### config.mk
export PLATFORM = ihp-sg13g2
export DESIGN_NAME = calc_result_collector
export DESIGN_NICKNAME = d
export VERILOG_FILES = /design/src/rtl/calc_result_collector.sv
export SDC_FILE = /design/constraint.sdc
export NUM_CORES = 1
export LEC_CHECK = 0
export ABC_AREA = 0
export BUFFER_PORTS_ARGS = -buffer_cell sg13g2_buf_2
export CELL_PAD_IN_SITES_DETAIL_PLACEMENT = 1
export CELL_PAD_IN_SITES_GLOBAL_PLACEMENT = 2
export CORE_MARGIN = 20
export CORE_UTILIZATION = 35
export DETAILED_ROUTE_END_ITERATION = 8
export PLACE_DENSITY = 0.64
export SLEW_MARGIN = 20
export SYNTH_ARGS = -nofsm -noshare
export SYNTH_HDL_FRONTEND = slang
export SYNTH_SLANG_ARGS = --single-unit
### constraint.sdc
create_clock -name ck -period 1.59 [get_ports ck]
set_input_delay 0.0795 -clock ck [delete_from_list [all_inputs] [get_ports ck]]
set_output_delay 0.0795 -clock ck [all_outputs]
set_load 0.02 [all_outputs]
### src/rtl/calc_result_collector.sv
// Result collector for the stack calculator: packs completion/error events into
// records, buffers them in a FIFO for a valid/ready reader, and keeps saturating statistics.
module calc_result_collector #(
  parameter int DEPTH = 8,
  parameter int SEQ_W = 8,
  parameter int CNT_W = 16
) (
  input  logic                       ck,
  input  logic                       rst,
  input  logic [15:0]                result,
  input  logic                       stackOverflow,
  input  logic                       unexpectedDone,
  input  logic                       dataOverflow,
  input  logic                       protocolError,
  input  logic                       correct,
  input  logic                       finished,
  input  logic                       clr_stats,
  input  logic                       rd_ready,
  output logic                       rd_valid,
  output logic [SEQ_W-1:0]           rd_seq,
  output logic [4:0]                 rd_status,
  output logic [15:0]                rd_result,
  output logic [$clog2(DEPTH+1)-1:0] level,
  output logic                       full,
  output logic                       lost,
  output logic [CNT_W-1:0]           n_correct,
  output logic [CNT_W-1:0]           n_error,
  output logic [CNT_W-1:0]           n_dropped
);

  localparam int PTR_W = $clog2(DEPTH);
  localparam int LVL_W = $clog2(DEPTH+1);

  typedef struct packed {
    logic [SEQ_W-1:0] seq;
    logic [4:0]       status;
    logic [15:0]      result;
  } rec_t;

  rec_t             mem [DEPTH];
  logic [PTR_W-1:0] wr_ptr;
  logic [PTR_W-1:0] rd_ptr;
  logic [LVL_W-1:0] level_q;
  logic [SEQ_W-1:0] seq_q;

  logic [4:0] status_in;
  logic       err_in;
  logic       ev;
  logic       pop;
  logic       push;
  logic       drop;

  function automatic logic [CNT_W-1:0] sat_inc(input logic [CNT_W-1:0] c, input logic inc);
    return (inc && (c != '1)) ? c + CNT_W'(1) : c;
  endfunction

  // Read handshake: the head record transfers on a posedge where rd_valid and
  // rd_ready are both high; rd_* hold steady while rd_valid=1 and rd_ready=0.
  always_comb begin
    status_in = {correct, stackOverflow, unexpectedDone, dataOverflow, protocolError};
    err_in    = stackOverflow | unexpectedDone | dataOverflow | protocolError;
    ev        = finished | correct | err_in;
    pop       = rd_valid & rd_ready;
    push      = ev & ((level_q < LVL_W'(DEPTH)) | pop);
    drop      = ev & ~push;
  end

  always_ff @(posedge ck) begin
    if (rst) begin
      wr_ptr    <= '0;
      rd_ptr    <= '0;
      level_q   <= '0;
      seq_q     <= '0;
      lost      <= 1'b0;
      n_correct <= '0;
      n_error   <= '0;
      n_dropped <= '0;
      for (int i = 0; i < DEPTH; i++) mem[i] <= '0;
    end else begin
      if (push) begin
        mem[wr_ptr] <= '{seq: seq_q, status: status_in, result: result};
        wr_ptr      <= wr_ptr + 1'b1;
      end
      if (pop) rd_ptr <= rd_ptr + 1'b1;
      if (push && !pop)      level_q <= level_q + 1'b1;
      else if (pop && !push) level_q <= level_q - 1'b1;
      if (ev) seq_q <= seq_q + 1'b1;
      // Clear takes effect first, so a same-cycle event still counts.
      n_correct <= sat_inc(clr_stats ? '0 : n_correct, correct);
      n_error   <= sat_inc(clr_stats ? '0 : n_error, err_in);
      n_dropped <= sat_inc(clr_stats ? '0 : n_dropped, drop);
      lost      <= (lost & ~clr_stats) | drop;
    end
  end

  always_comb begin
    rd_valid  = (level_q != '0);
    rd_seq    = mem[rd_ptr].seq;
    rd_status = mem[rd_ptr].status;
    rd_result = mem[rd_ptr].result;
    level     = level_q;
    full      = (level_q == LVL_W'(DEPTH));
  end

endmodule

==> results of run 1 <==
placed cells by master (no fill, tap or decap), types with 2 or more instances in the layout:
cell type,synthesis,routed
nor3_1,28,28
or4_1,2,2
mux4_1,58,58
nor4_1,10,10
tiehi,1,302
mux2_1,239,239
buf_2,20,130
and4_1,4,4
dfrbpq_2,0,2
and2_1,15,15
nand4_1,12,12
buf_8,14,20
nand2_2,2,2
a21oi_1,41,41
inv_1,45,45
nand3_1,29,29
buf_16,4,49
o21ai_1,15,15
and3_1,7,7
nand3b_1,4,4
nor4_2,2,2
nand2b_1,14,14
nor2b_1,217,217
a22oi_1,32,32
a21o_1,6,6
nor2_1,49,49
or3_1,4,4
or2_1,5,5
xor2_1,13,13
buf_4,13,21
nand2_1,28,28
xnor2_1,11,11
buf_1,85,97
a221oi_1,3,3
dfrbpq_1,302,300
metal layers:
metal / GRT usage (%) / share of wire (%) / routed length, um
Metal2: 16.8 / 53 / 29900
Metal5: 0 / 0 / 0
Metal4: 0 / 0.49 / 273
Metal3: 11.7 / 46 / 26000
registers in the layout (all words and copies together) (netlist names), named ones only:
signal     count
rd_ptr         3
n_correct     16
level          4
n_error       16
wr_ptr         3
lost           1
seq_q          8
mem          232
n_dropped     16
worst min-delay path by stage:
stage	start	endpoint	slack (ps)	cells after the start
after floorplan	level[0]$_SDFFE_PP0P_	level[0]	280	0
after global placement	mem[7][20]$_SDFFCE_PN0P_	mem[7][20]$_SDFFCE_PN0P_	290	2
after detailed placement	mem[7][20]$_SDFFCE_PN0P_	mem[7][20]$_SDFFCE_PN0P_	290	2
after CTS	result[15]	mem[5][15]$_SDFFCE_PN0P_	10	2
after global routing	result[8]	mem[2][8]$_SDFFCE_PN0P_	20	2
final	result[13]	mem[7][13]$_SDFFCE_PN0P_	60	3
worst min-delay path: stages:
cell and delay, ps:
buf_2 100, a22oi_1 90, inv_1 30
kinds of logic (layout without fill, tap and decap cells):
| logic type | count (synthesis) | count (layout) | synth area share [%] |
|---|---|---|---|
| AOI/OAI and AO/OA | 98 | 98 | 3.49 |
| xor gates and xnor gates | 24 | 24 | 1.23 |
| buffers and inverters | 181 | 363 | 6.14 |
| DFF | 302 | 302 | 52.1 |
| muxes | 297 | 297 | 23.1 |
| other | 1 | 302 | 0.0256 |
| and+or+nand+nor | 433 | 433 | 13.9 |
synth_stat cells, drive strengths merged:
library cell  number
or3                4
nor4              12
a221oi             3
and2              15
a22oi             32
a21oi             42
inv               45
nor2b            218
nand2             30
xor2              13
nand3             29
buf              136
dfrbpq           302
nor2              49
nand2b            14
or2                5
tiehi              1
nand3b             4
o21ai             15
mux2             239
or4                2
mux4              58
nand4             12
xnor2             11
nor3              28
a21o               6
and4               4
and3               7
timing repair:
action	4_1_cts	5_1_grt
setup buffers	0	5
setup endpoints to repair	23	14
gates resized for setup	2	2
pin swaps	0	1
per-stage QoR:
step                      setup WS [ps]  instance area, um^2  utilization (%)
after global routing               1.70                34000             42.7
after CTS                          15.9                33900             42.6
after detailed placement           48.7                31600             39.8
after global placement             31.3                31600             39.8
final                               194                34000             42.7
after floorplan                     265                30600                -
power by group:
| group | internal, uW | switching [uW] |
|---|---|---|
| clock | 4490 | 2370 |
| combinational | 580 | 580 |
| sequential | 10600 | 86.0 |
| total | 15700 | 3030 |
area by class of cell:
| cell class | instances | area, um^2 |
|---|---|---|
| multi-input combinational | 852 | 11800 |
| clock buffer | 49 | 2220 |
| timing repair buffer | 268 | 2660 |
| fill | 5146 | 45500 |
| tie | 302 | 2190 |
| inverter | 45 | 245 |
| clock inverter | 1 | 7.26 |
| sequential | 302 | 14800 |
==> flow_metrics.py, run 1 <==
metrics = {
    "setup_path": {
        "worstSetupPathType": "reg2out",
        "critPathCapture": "rd_seq[7]",
        "crit_chain": "buf_1, mux2_1, buf_2",
        "cpMaxStageDelayCell": "dfrbpq_1",
        "critPathLaunchType": "flip-flop",
        "cpPeakStageDelay_ps": 400,
        "end_kind": "output port",
        "critPathBufInv": 2,
        "r2r-start": "wr_ptr[1]$_SDFFE_PP0P_",
        "crit_family": "buffers and inverters",
        "arrival_ps": 1320,
        "ff2ff_setup_slack_ps": 200,
        "reg2reg_to": "mem[3][13]$_SDFFCE_PN0P_",
        "critPathRequiredTime_ps": 1510,
        "path_depth": 3,
        "cp_max_fo": 7,
        "r2r_cells": 5,
    },
    "pwr": {
        "p_total_uw": 18700,
        "total_leakage_power_uw": 2.91,
        "max-vdd-ir-drop_uv": 6800,
        "powerDensity_nw_per_um2": 550,
    },
    "clock_tree": {
        "cts_buffers": 47,
        "clock_tree.root_cell": "buf_16",
        "cts_tree": "done",
        "htree_levels": 3,
        "hold_buffers": 0,
        "clk_pin_slew_ps": 20,
        "insertion_delay_ps": 270,
        "cts_max_path_buffers": 3,
        "cts_sinks": 302,
    },
    "final_layout": {
        "syn_to_final_growth_pct": 19.7,
        "drive_gt1_share_pct": 12.6,
        "stdcell_count": 1819,
        "num-nets-final": 1844,
        "diodes": 0,
    },
    "detailed_routing": {
        "num_vias": 10300,
        "drtPass1Iterations": 4,
        "drtIter0Drc": 313,
        "wl_um": 56100,
        "ant_nets": 0,
        "drc": 0,
        "wl_per_cell_um": 30.9,
        "drt-vias-per-instance": 5.65,
    },
    "floorplanning": {
        "die_width_um": 325,
        "dieArea_um2": 105000,
        "initial_utilization_pct": 35.7,
        "core_area_um2": 79500,
        "core.rowCount": 74,
        "num_io_pins": 110,
        "die_height_um": 325,
        "nWellTaps": 0,
    },
    "placement": {
        "portBuffers": 109,
        "dp.cells": 1764,
        "dp_hpwl_um": 41200,
        "gp_congestion": 0.510,
    },
    "grt": {
        "grt_max_degree": 9,
        "gr-total-overflow": 0,
        "grt_pass1_wl_um": 86200,
        "grt_usage_pct": 6.99,
        "antenna_found_initial": 0,
        "grt_pass1_vias": 11600,
    },
    "timing": {
        "hold_ws_ps": 62.9,
        "drv_fanout": 0,
        "worst_slew_pin_slew_ps": 532,
        "post-route-min-period_ps": 1400,
        "setup_viol_count_final": 0,
        "finalHoldViolations": 0,
        "period_share_pct": 87.8,
        "rsz0062_at_grt": "false",
        "finalClockSkew_ps": 6.49,
        "fin_tns_setup_ps": 0,
        "drv_slew": 0,
        "max_slew_margin_pct": 78.8,
        "timing.fmax_mhz": 716,
    },
    "logic_synthesis": {
        "syn-cell-area_um2": 28400,
        "netlist_top_cells_area": "dfrbpq_1 (52%), mux2_1 (15%), mux4_1 (7.8%)",
        "synth_seq_area_share_pct": 52.1,
        "synth.distinct_cells": 36,
        "synth_seq_cells": 302,
        "synth_top_area_share_pct": 52.1,
        "yosysWarnings": 1,
        "synthCells": 1336,
        "synth_area_leader_cell": "dfrbpq_1",
        "syn_area_per_cell_um2": 21.2,
    },
    "run_status": {
        "status": "finished clean",
    },
    "min_path": {
        "min_path_type": "in2reg",
    },
    "job": {
        "maxCapViolCount": 0,
    },
}
No activity file was read; power rests on OpenSTA's default activity.
==> inputs of run 2 (changes only) <==
Settings changed: ABC_AREA 0 to 1, PLACE_DENSITY 0.64 to 0.7.
==> flow_metrics.py, run 2 <==
metrics = {
    "setup_path": {
        "r2r_cells": 8,
        "end_kind": "flip-flop",
        "r2r-start": "level[3]$_SDFFE_PP0P_",
        "ff2ff_setup_slack_ps": 120,
        "arrival_ps": 1690,
        "critPathRequiredTime_ps": 1770,
        "critPathLaunch": "dataOverflow",
        "reg2reg_to": "mem[4][2]$_SDFFCE_PN0P_",
        "critPathLaunchType": "input port",
        "worstSetupPathType": "in2reg",
        "cp_max_fo": 8,
        "critPathCapture": "mem[4][2]$_SDFFCE_PN0P_",
    },
    "floorplanning": {
        "initial_utilization_pct": 35.7,
        "nWellTaps": 0,
        "core_area_um2": 75400,
        "dieArea_um2": 101000,
        "core.rowCount": 72,
        "num_io_pins": 110,
        "die_width_um": 317,
        "die_height_um": 317,
    },
    "grt": {
        "antenna_found_initial": 0,
        "grt_pass1_wl_um": 98800,
        "grt_usage_pct": 8.33,
        "gr-total-overflow": 0,
        "grt_pass1_vias": 14000,
        "grt_max_degree": 9,
    },
    "final_layout": {
        "final_common_cell": "o21ai_1",
        "stdcell_count": 2318,
        "most-common-layout-cells": "o21ai_1 (360), nand2_1 (316), tiehi (302)",
        "regMostFlops": "mem",
        "num-nets-final": 2343,
        "drive_gt1_share_pct": 13.7,
        "syn_to_final_growth_pct": 25.1,
        "largest_reg_flops": 232,
        "diodes": 0,
    },
    "run_status": {
        "status": "finished clean",
    },
    "pwr": {
        "max-vdd-ir-drop_uv": 9570,
        "powerDensity_nw_per_um2": 598,
        "total_leakage_power_uw": 2.57,
        "p_total_uw": 20100,
    },
    "placement": {
        "dp.cells": 2239,
        "portBuffers": 109,
        "gp_congestion": 0.512,
        "dp_hpwl_um": 50000,
    },
    "clock_tree": {
        "cts_buffers": 47,
        "insertion_delay_ps": 320,
        "cts_tree": "done",
        "clk_pin_slew_ps": 30,
        "htree_levels": 3,
        "cts_max_path_buffers": 3,
        "clock_tree.root_cell": "buf_8",
        "cts_sinks": 302,
    },
    "timing": {
        "drv_slew": 0,
        "setup_viol_count_final": 0,
        "period_share_pct": 95.2,
        "max_slew_margin_pct": 82.0,
        "timing.fmax_mhz": 661,
        "finalHoldViolations": 0,
        "finalClockSkew_ps": 8.16,
        "post-route-min-period_ps": 1510,
        "drv_fanout": 0,
        "worst_slew_pin_slew_ps": 452,
    },
    "detailed_routing": {
        "drtIter0Drc": 392,
        "ant_nets": 0,
        "wl_um": 64400,
        "num_vias": 12700,
        "drtPass1Iterations": 4,
        "drc": 0,
        "wl_per_cell_um": 27.8,
        "drt-vias-per-instance": 5.48,
    },
    "logic_synthesis": {
        "syn_area_per_cell_um2": 15.4,
        "synth_ff_type": "dfrbpq_1",
        "synth_seq_cells": 302,
        "synth_top_area_share_pct": 55.0,
        "synth.distinct_cells": 32,
        "netlist_top_cells_area": "dfrbpq_1 (55%), o21ai_1 (12%), nand2_1 (8.6%)",
        "synth_seq_area_share_pct": 55.0,
        "synth_area_leader_cell": "dfrbpq_1",
        "syn-cell-area_um2": 26900,
        "yosysWarnings": 1,
        "synthCells": 1749,
        "netlist_top_cells_count": "o21ai_1 (360), nand2_1 (319), dfrbpq_1 (302), inv_1 (165), a21oi_1 (129)",
        "post-synth-top-count-cell": "o21ai_1",
    },
    "min_path": {
        "min_path_type": "in2reg",
    },
    "job": {
        "maxCapViolCount": 0,
    },
}
run 2: kinds of logic after synthesis:
logic type | after synthesis | synth area share [%]
AO/OA/AOI/OAI | 523 | 17.9
XOR/XNOR | 3 | 0.162
buffers and inverters | 287 | 7.93
flip-flops | 302 | 55.0
other | 1 | 0.0270
AND/OR/NAND/NOR | 633 | 19.0
run 2: report_power, final:
part           switching (uW)  total [uW]  internal [uW]
clock                    2290        6350           4060
sequential                183       11100          10900
combinational            1750        2700            951
run 2: worst min-delay path by stage:
| stage | startpoint | endpoint | cells after the start | slack (ps) |
|---|---|---|---|---|
| global route | clr_stats | n_error[9]$_SDFF_PP0_ | 4 | 10 |
| detailed placement | result[2] | mem[6][2]$_SDFFCE_PN0P_ | 3 | 260 |
| floorplan | result[0] | mem[6][0]$_SDFFCE_PN0P_ | 2 | 180 |
| global placement | result[3] | mem[6][3]$_SDFFCE_PN0P_ | 3 | 250 |
| CTS | correct | mem[6][20]$_SDFFCE_PN0P_ | 4 | 6 |
| finish | correct | mem[6][20]$_SDFFCE_PN0P_ | 4 | 50 |
run 2: critical path, cell delays in order:
cell and delay [ps]:
dlygate4sd3_1 350, buf_2 90, nor2_2 70, nand2_2 50
nor2b_2 50, nor2_2 100, nand2_2 80, nor2_2 130
nand2_1 390, buf_8 190, o21ai_1 100
run 2: what timing repair did:
item                                   CTS  global route
setup endpoints to repair               29           151
setup buffers                            0             9
hold buffers                            20             0
endpoints found under the hold margin   20             0
pin swaps                                3             5
resized for setup                       30            42
run 2: stage by stage:
step                      cell area (um^2)  setup TNS, ps  util, %  worst slack [ps]  hold WS [ps]
final                                33600              0     44.6              76.4          54.4
after global routing                 33600          -36.9     44.6             -10.2          14.0
after CTS                            33300          -12.5     44.2             -12.5          6.00
after detailed placement             30800              0     40.9              17.3           257
after global placement               30800              0     40.9              73.2           252
after floorplan                      29100              0        -               361           179
run 2: area by class of cell:
cell class                      count  area, um^2
Timing Repair Buffer              334        3600
Tie cell                          302        2190
Clock inverter                      1        7.26
Clock buffer                       49        2030
Sequential cell                   302       14800
Inverter                          171         974
Multi-Input combinational cell   1159       10000
Fill cell                        5292       41700
run 2: routing by layer:
metal / wire length [um] / global-route usage (%)
Metal3: 29400 / 14.1
Metal5: 0 / 0
Metal2: 34500 / 19.7
Metal4: 431 / 0
==> inputs of run 3 (changes only) <==
--- a/config.mk
+++ b/config.mk
@@ -13,5 +13,5 @@
 export CORE_UTILIZATION = 35
 export DETAILED_ROUTE_END_ITERATION = 8
-export PLACE_DENSITY = 0.7
+export PLACE_DENSITY = 0.73
 export SLEW_MARGIN = 20
 export SYNTH_ARGS = -nofsm -noshare
==> constraint.sdc (replaced) <==
create_clock -name ck -period 1.25 [get_ports ck]
set_input_delay 0.375 -clock ck [delete_from_list [all_inputs] [get_ports ck]]
set_output_delay 0.375 -clock ck [all_outputs]
set_load 0.02 [all_outputs]
==> flow_metrics.py, run 3 (same netlist as run 2, synthesis figures left out) <==
metrics = {
    "pwr": {
        "max-vdd-ir-drop_uv": 21300,
        "powerDensity_nw_per_um2": 703,
        "p_total_uw": 27600,
        "total_leakage_power_uw": 2.33,
    },
    "detailed_routing": {
        "drtIter0Drc": 440,
        "wl_per_cell_um": 26.9,
        "drc": 0,
        "num_vias": 13500,
        "dr_wl_metal4_um": 474,
        "metal2_length_um": 37300,
        "drt-vias-per-instance": 5.38,
        "drtPass1Iterations": 4,
        "wl_um": 67300,
        "ant_nets": 0,
        "wl_metal3_um": 29500,
    },
    "grt": {
        "grt_pass1_vias": 14400,
        "top_usage_layer": "Metal2",
        "gr-usage-metal3_pct": 13.9,
        "grt_usage_pct": 8.50,
        "grt_pass1_wl_um": 102000,
        "grt_max_degree": 9,
        "gr-total-overflow": 0,
        "metal4_usage_pct": 0.0587,
        "antenna_found_initial": 0,
        "grt_util_metal2_pct": 20.7,
    },
    "floorplanning": {
        "die_width_um": 317,
        "die_height_um": 317,
        "core.rowCount": 72,
        "core_area_um2": 75400,
        "initial_utilization_pct": 35.7,
        "nWellTaps": 0,
        "num_io_pins": 110,
        "dieArea_um2": 101000,
    },
    "setup_path": {
        "r2r-start": "level[3]$_SDFFE_PP0P_",
        "critPathLaunchType": "flip-flop",
        "critPathCapture": "rd_result[0]",
        "ff2ff_setup_slack_ps": -50,
        "reg2reg_to": "level[2]$_SDFFE_PP0P_",
        "end_kind": "output port",
        "cp_max_fo": 5,
        "critPathRequiredTime_ps": 880,
        "r2r_cells": 12,
        "worstSetupPathType": "reg2out",
        "arrival_ps": 1320,
    },
    "final_layout": {
        "syn_to_final_growth_pct": 46.2,
        "num-nets-final": 2527,
        "regMostFlops": "mem",
        "most-common-layout-cells": "o21ai_1 (360), tiehi (302), dfrbpq_1 (291)",
        "stdcell_count": 2502,
        "drive_gt1_share_pct": 24.9,
        "postLayoutCoreUtil_pct": 52.2,
        "final_common_cell": "o21ai_1",
        "diodes": 0,
        "largest_reg_flops": 232,
    },
    "placement": {
        "portBuffers": 109,
        "dp_hpwl_um": 50600,
        "dp.cells": 2382,
        "gp_congestion": 0.528,
    },
    "timing": {
        "drv_fanout": 0,
        "period_share_pct": 136,
        "finalClockSkew_ps": 9.10,
        "setup_viol_count_final": 58,
        "timing.fmax_mhz": 589,
        "worst_slew_pin_slew_ps": 282,
        "fin_tns_setup_ps": -11830,
        "rsz0062_at_grt": "true",
        "hold_ws_ps": 223,
        "post-route-min-period_ps": 1700,
        "drv_slew": 0,
        "fin_ws_ps": -447,
        "finalHoldViolations": 0,
        "max_slew_margin_pct": 88.8,
    },
    "clock_tree": {
        "cts_tree": "done",
        "cts_buffers": 47,
        "clock_tree.root_cell": "buf_8",
        "htree_levels": 3,
        "insertion_delay_ps": 320,
        "cts_max_path_buffers": 3,
        "hold_buffers": 0,
        "cts_sinks": 302,
        "clk_pin_slew_ps": 30,
    },
    "min_path": {
        "hold_depth": 3,
        "min_path_type": "in2reg",
    },
    "job": {
        "maxCapViolCount": 0,
    },
    "run_status": {
        "failed_checks": "negative setup slack",
        "status": "finished, violations left",
    },
}
## run 3: worst min path at each step
stage                                   from                       end  slack, ps
global route                      result[15]  mem[6][15]$_SDFFCE_PN0P_        170
detailed placement  mem[0][18]$_SDFFCE_PN0P_  mem[0][18]$_SDFFCE_PN0P_        280
finish                            result[15]  mem[6][15]$_SDFFCE_PN0P_        220
CTS                               result[15]  mem[6][15]$_SDFFCE_PN0P_        180
floorplan             rd_ptr[2]$_SDFFE_PP0P_                 flip-flop        260
global placement    mem[1][12]$_SDFFCE_PN0P_  mem[1][12]$_SDFFCE_PN0P_        280
## run 3: metrics by stage
stage | worst slack, ps | area (um^2)
3_3_place_gp | -383 | 33600
3_5_place_dp | -425 | 33600
4_1_cts | -480 | 37000
5_1_grt | -555 | 39300
2_1_floorplan | -135 | 29500
6_report | -447 | 39300
## run 3: layout make-up
cell class | count | area [um^2]
tie | 302 | 2190
sequential | 302 | 14800
clock buffer | 49 | 2030
clock inverter | 1 | 7.26
fill | 5032 | 36100
inverter | 171 | 1030
timing repair buffer | 518 | 8540
multi-input combinational | 1159 | 10700
## run 3: routing by layer
layer   up-vias  share of wire (%)
Metal5        -                  0
Metal4        0               0.70
Metal3      105                 44
Metal2     6143                 55
Metal1     7207                  -
## run 3: power by group
part / internal, uW / switching (uW)
Combinational: 2720 / 2690
Sequential: 13900 / 230
Clock: 5170 / 2950
## run 3: worst max-delay path, cell delays in order, from the launching register on
cell and delay, ps:
dfrbpq_2 210, inv_4 50, buf_8 80, buf_16 80, buf_1 70, buf_2 80, a21oi_2 60, o21ai_1 60
o21ai_1 50, nor2_1 60, a21oi_2 100, buf_8 100
## run 3: repair_timing
item / CTS / global route
gates resized for setup: 138 / 255
endpoints found under the setup margin: 175 / 292
cloned: 0 / 0
setup buffers: 12 / 66
pin swaps: 57 / 77
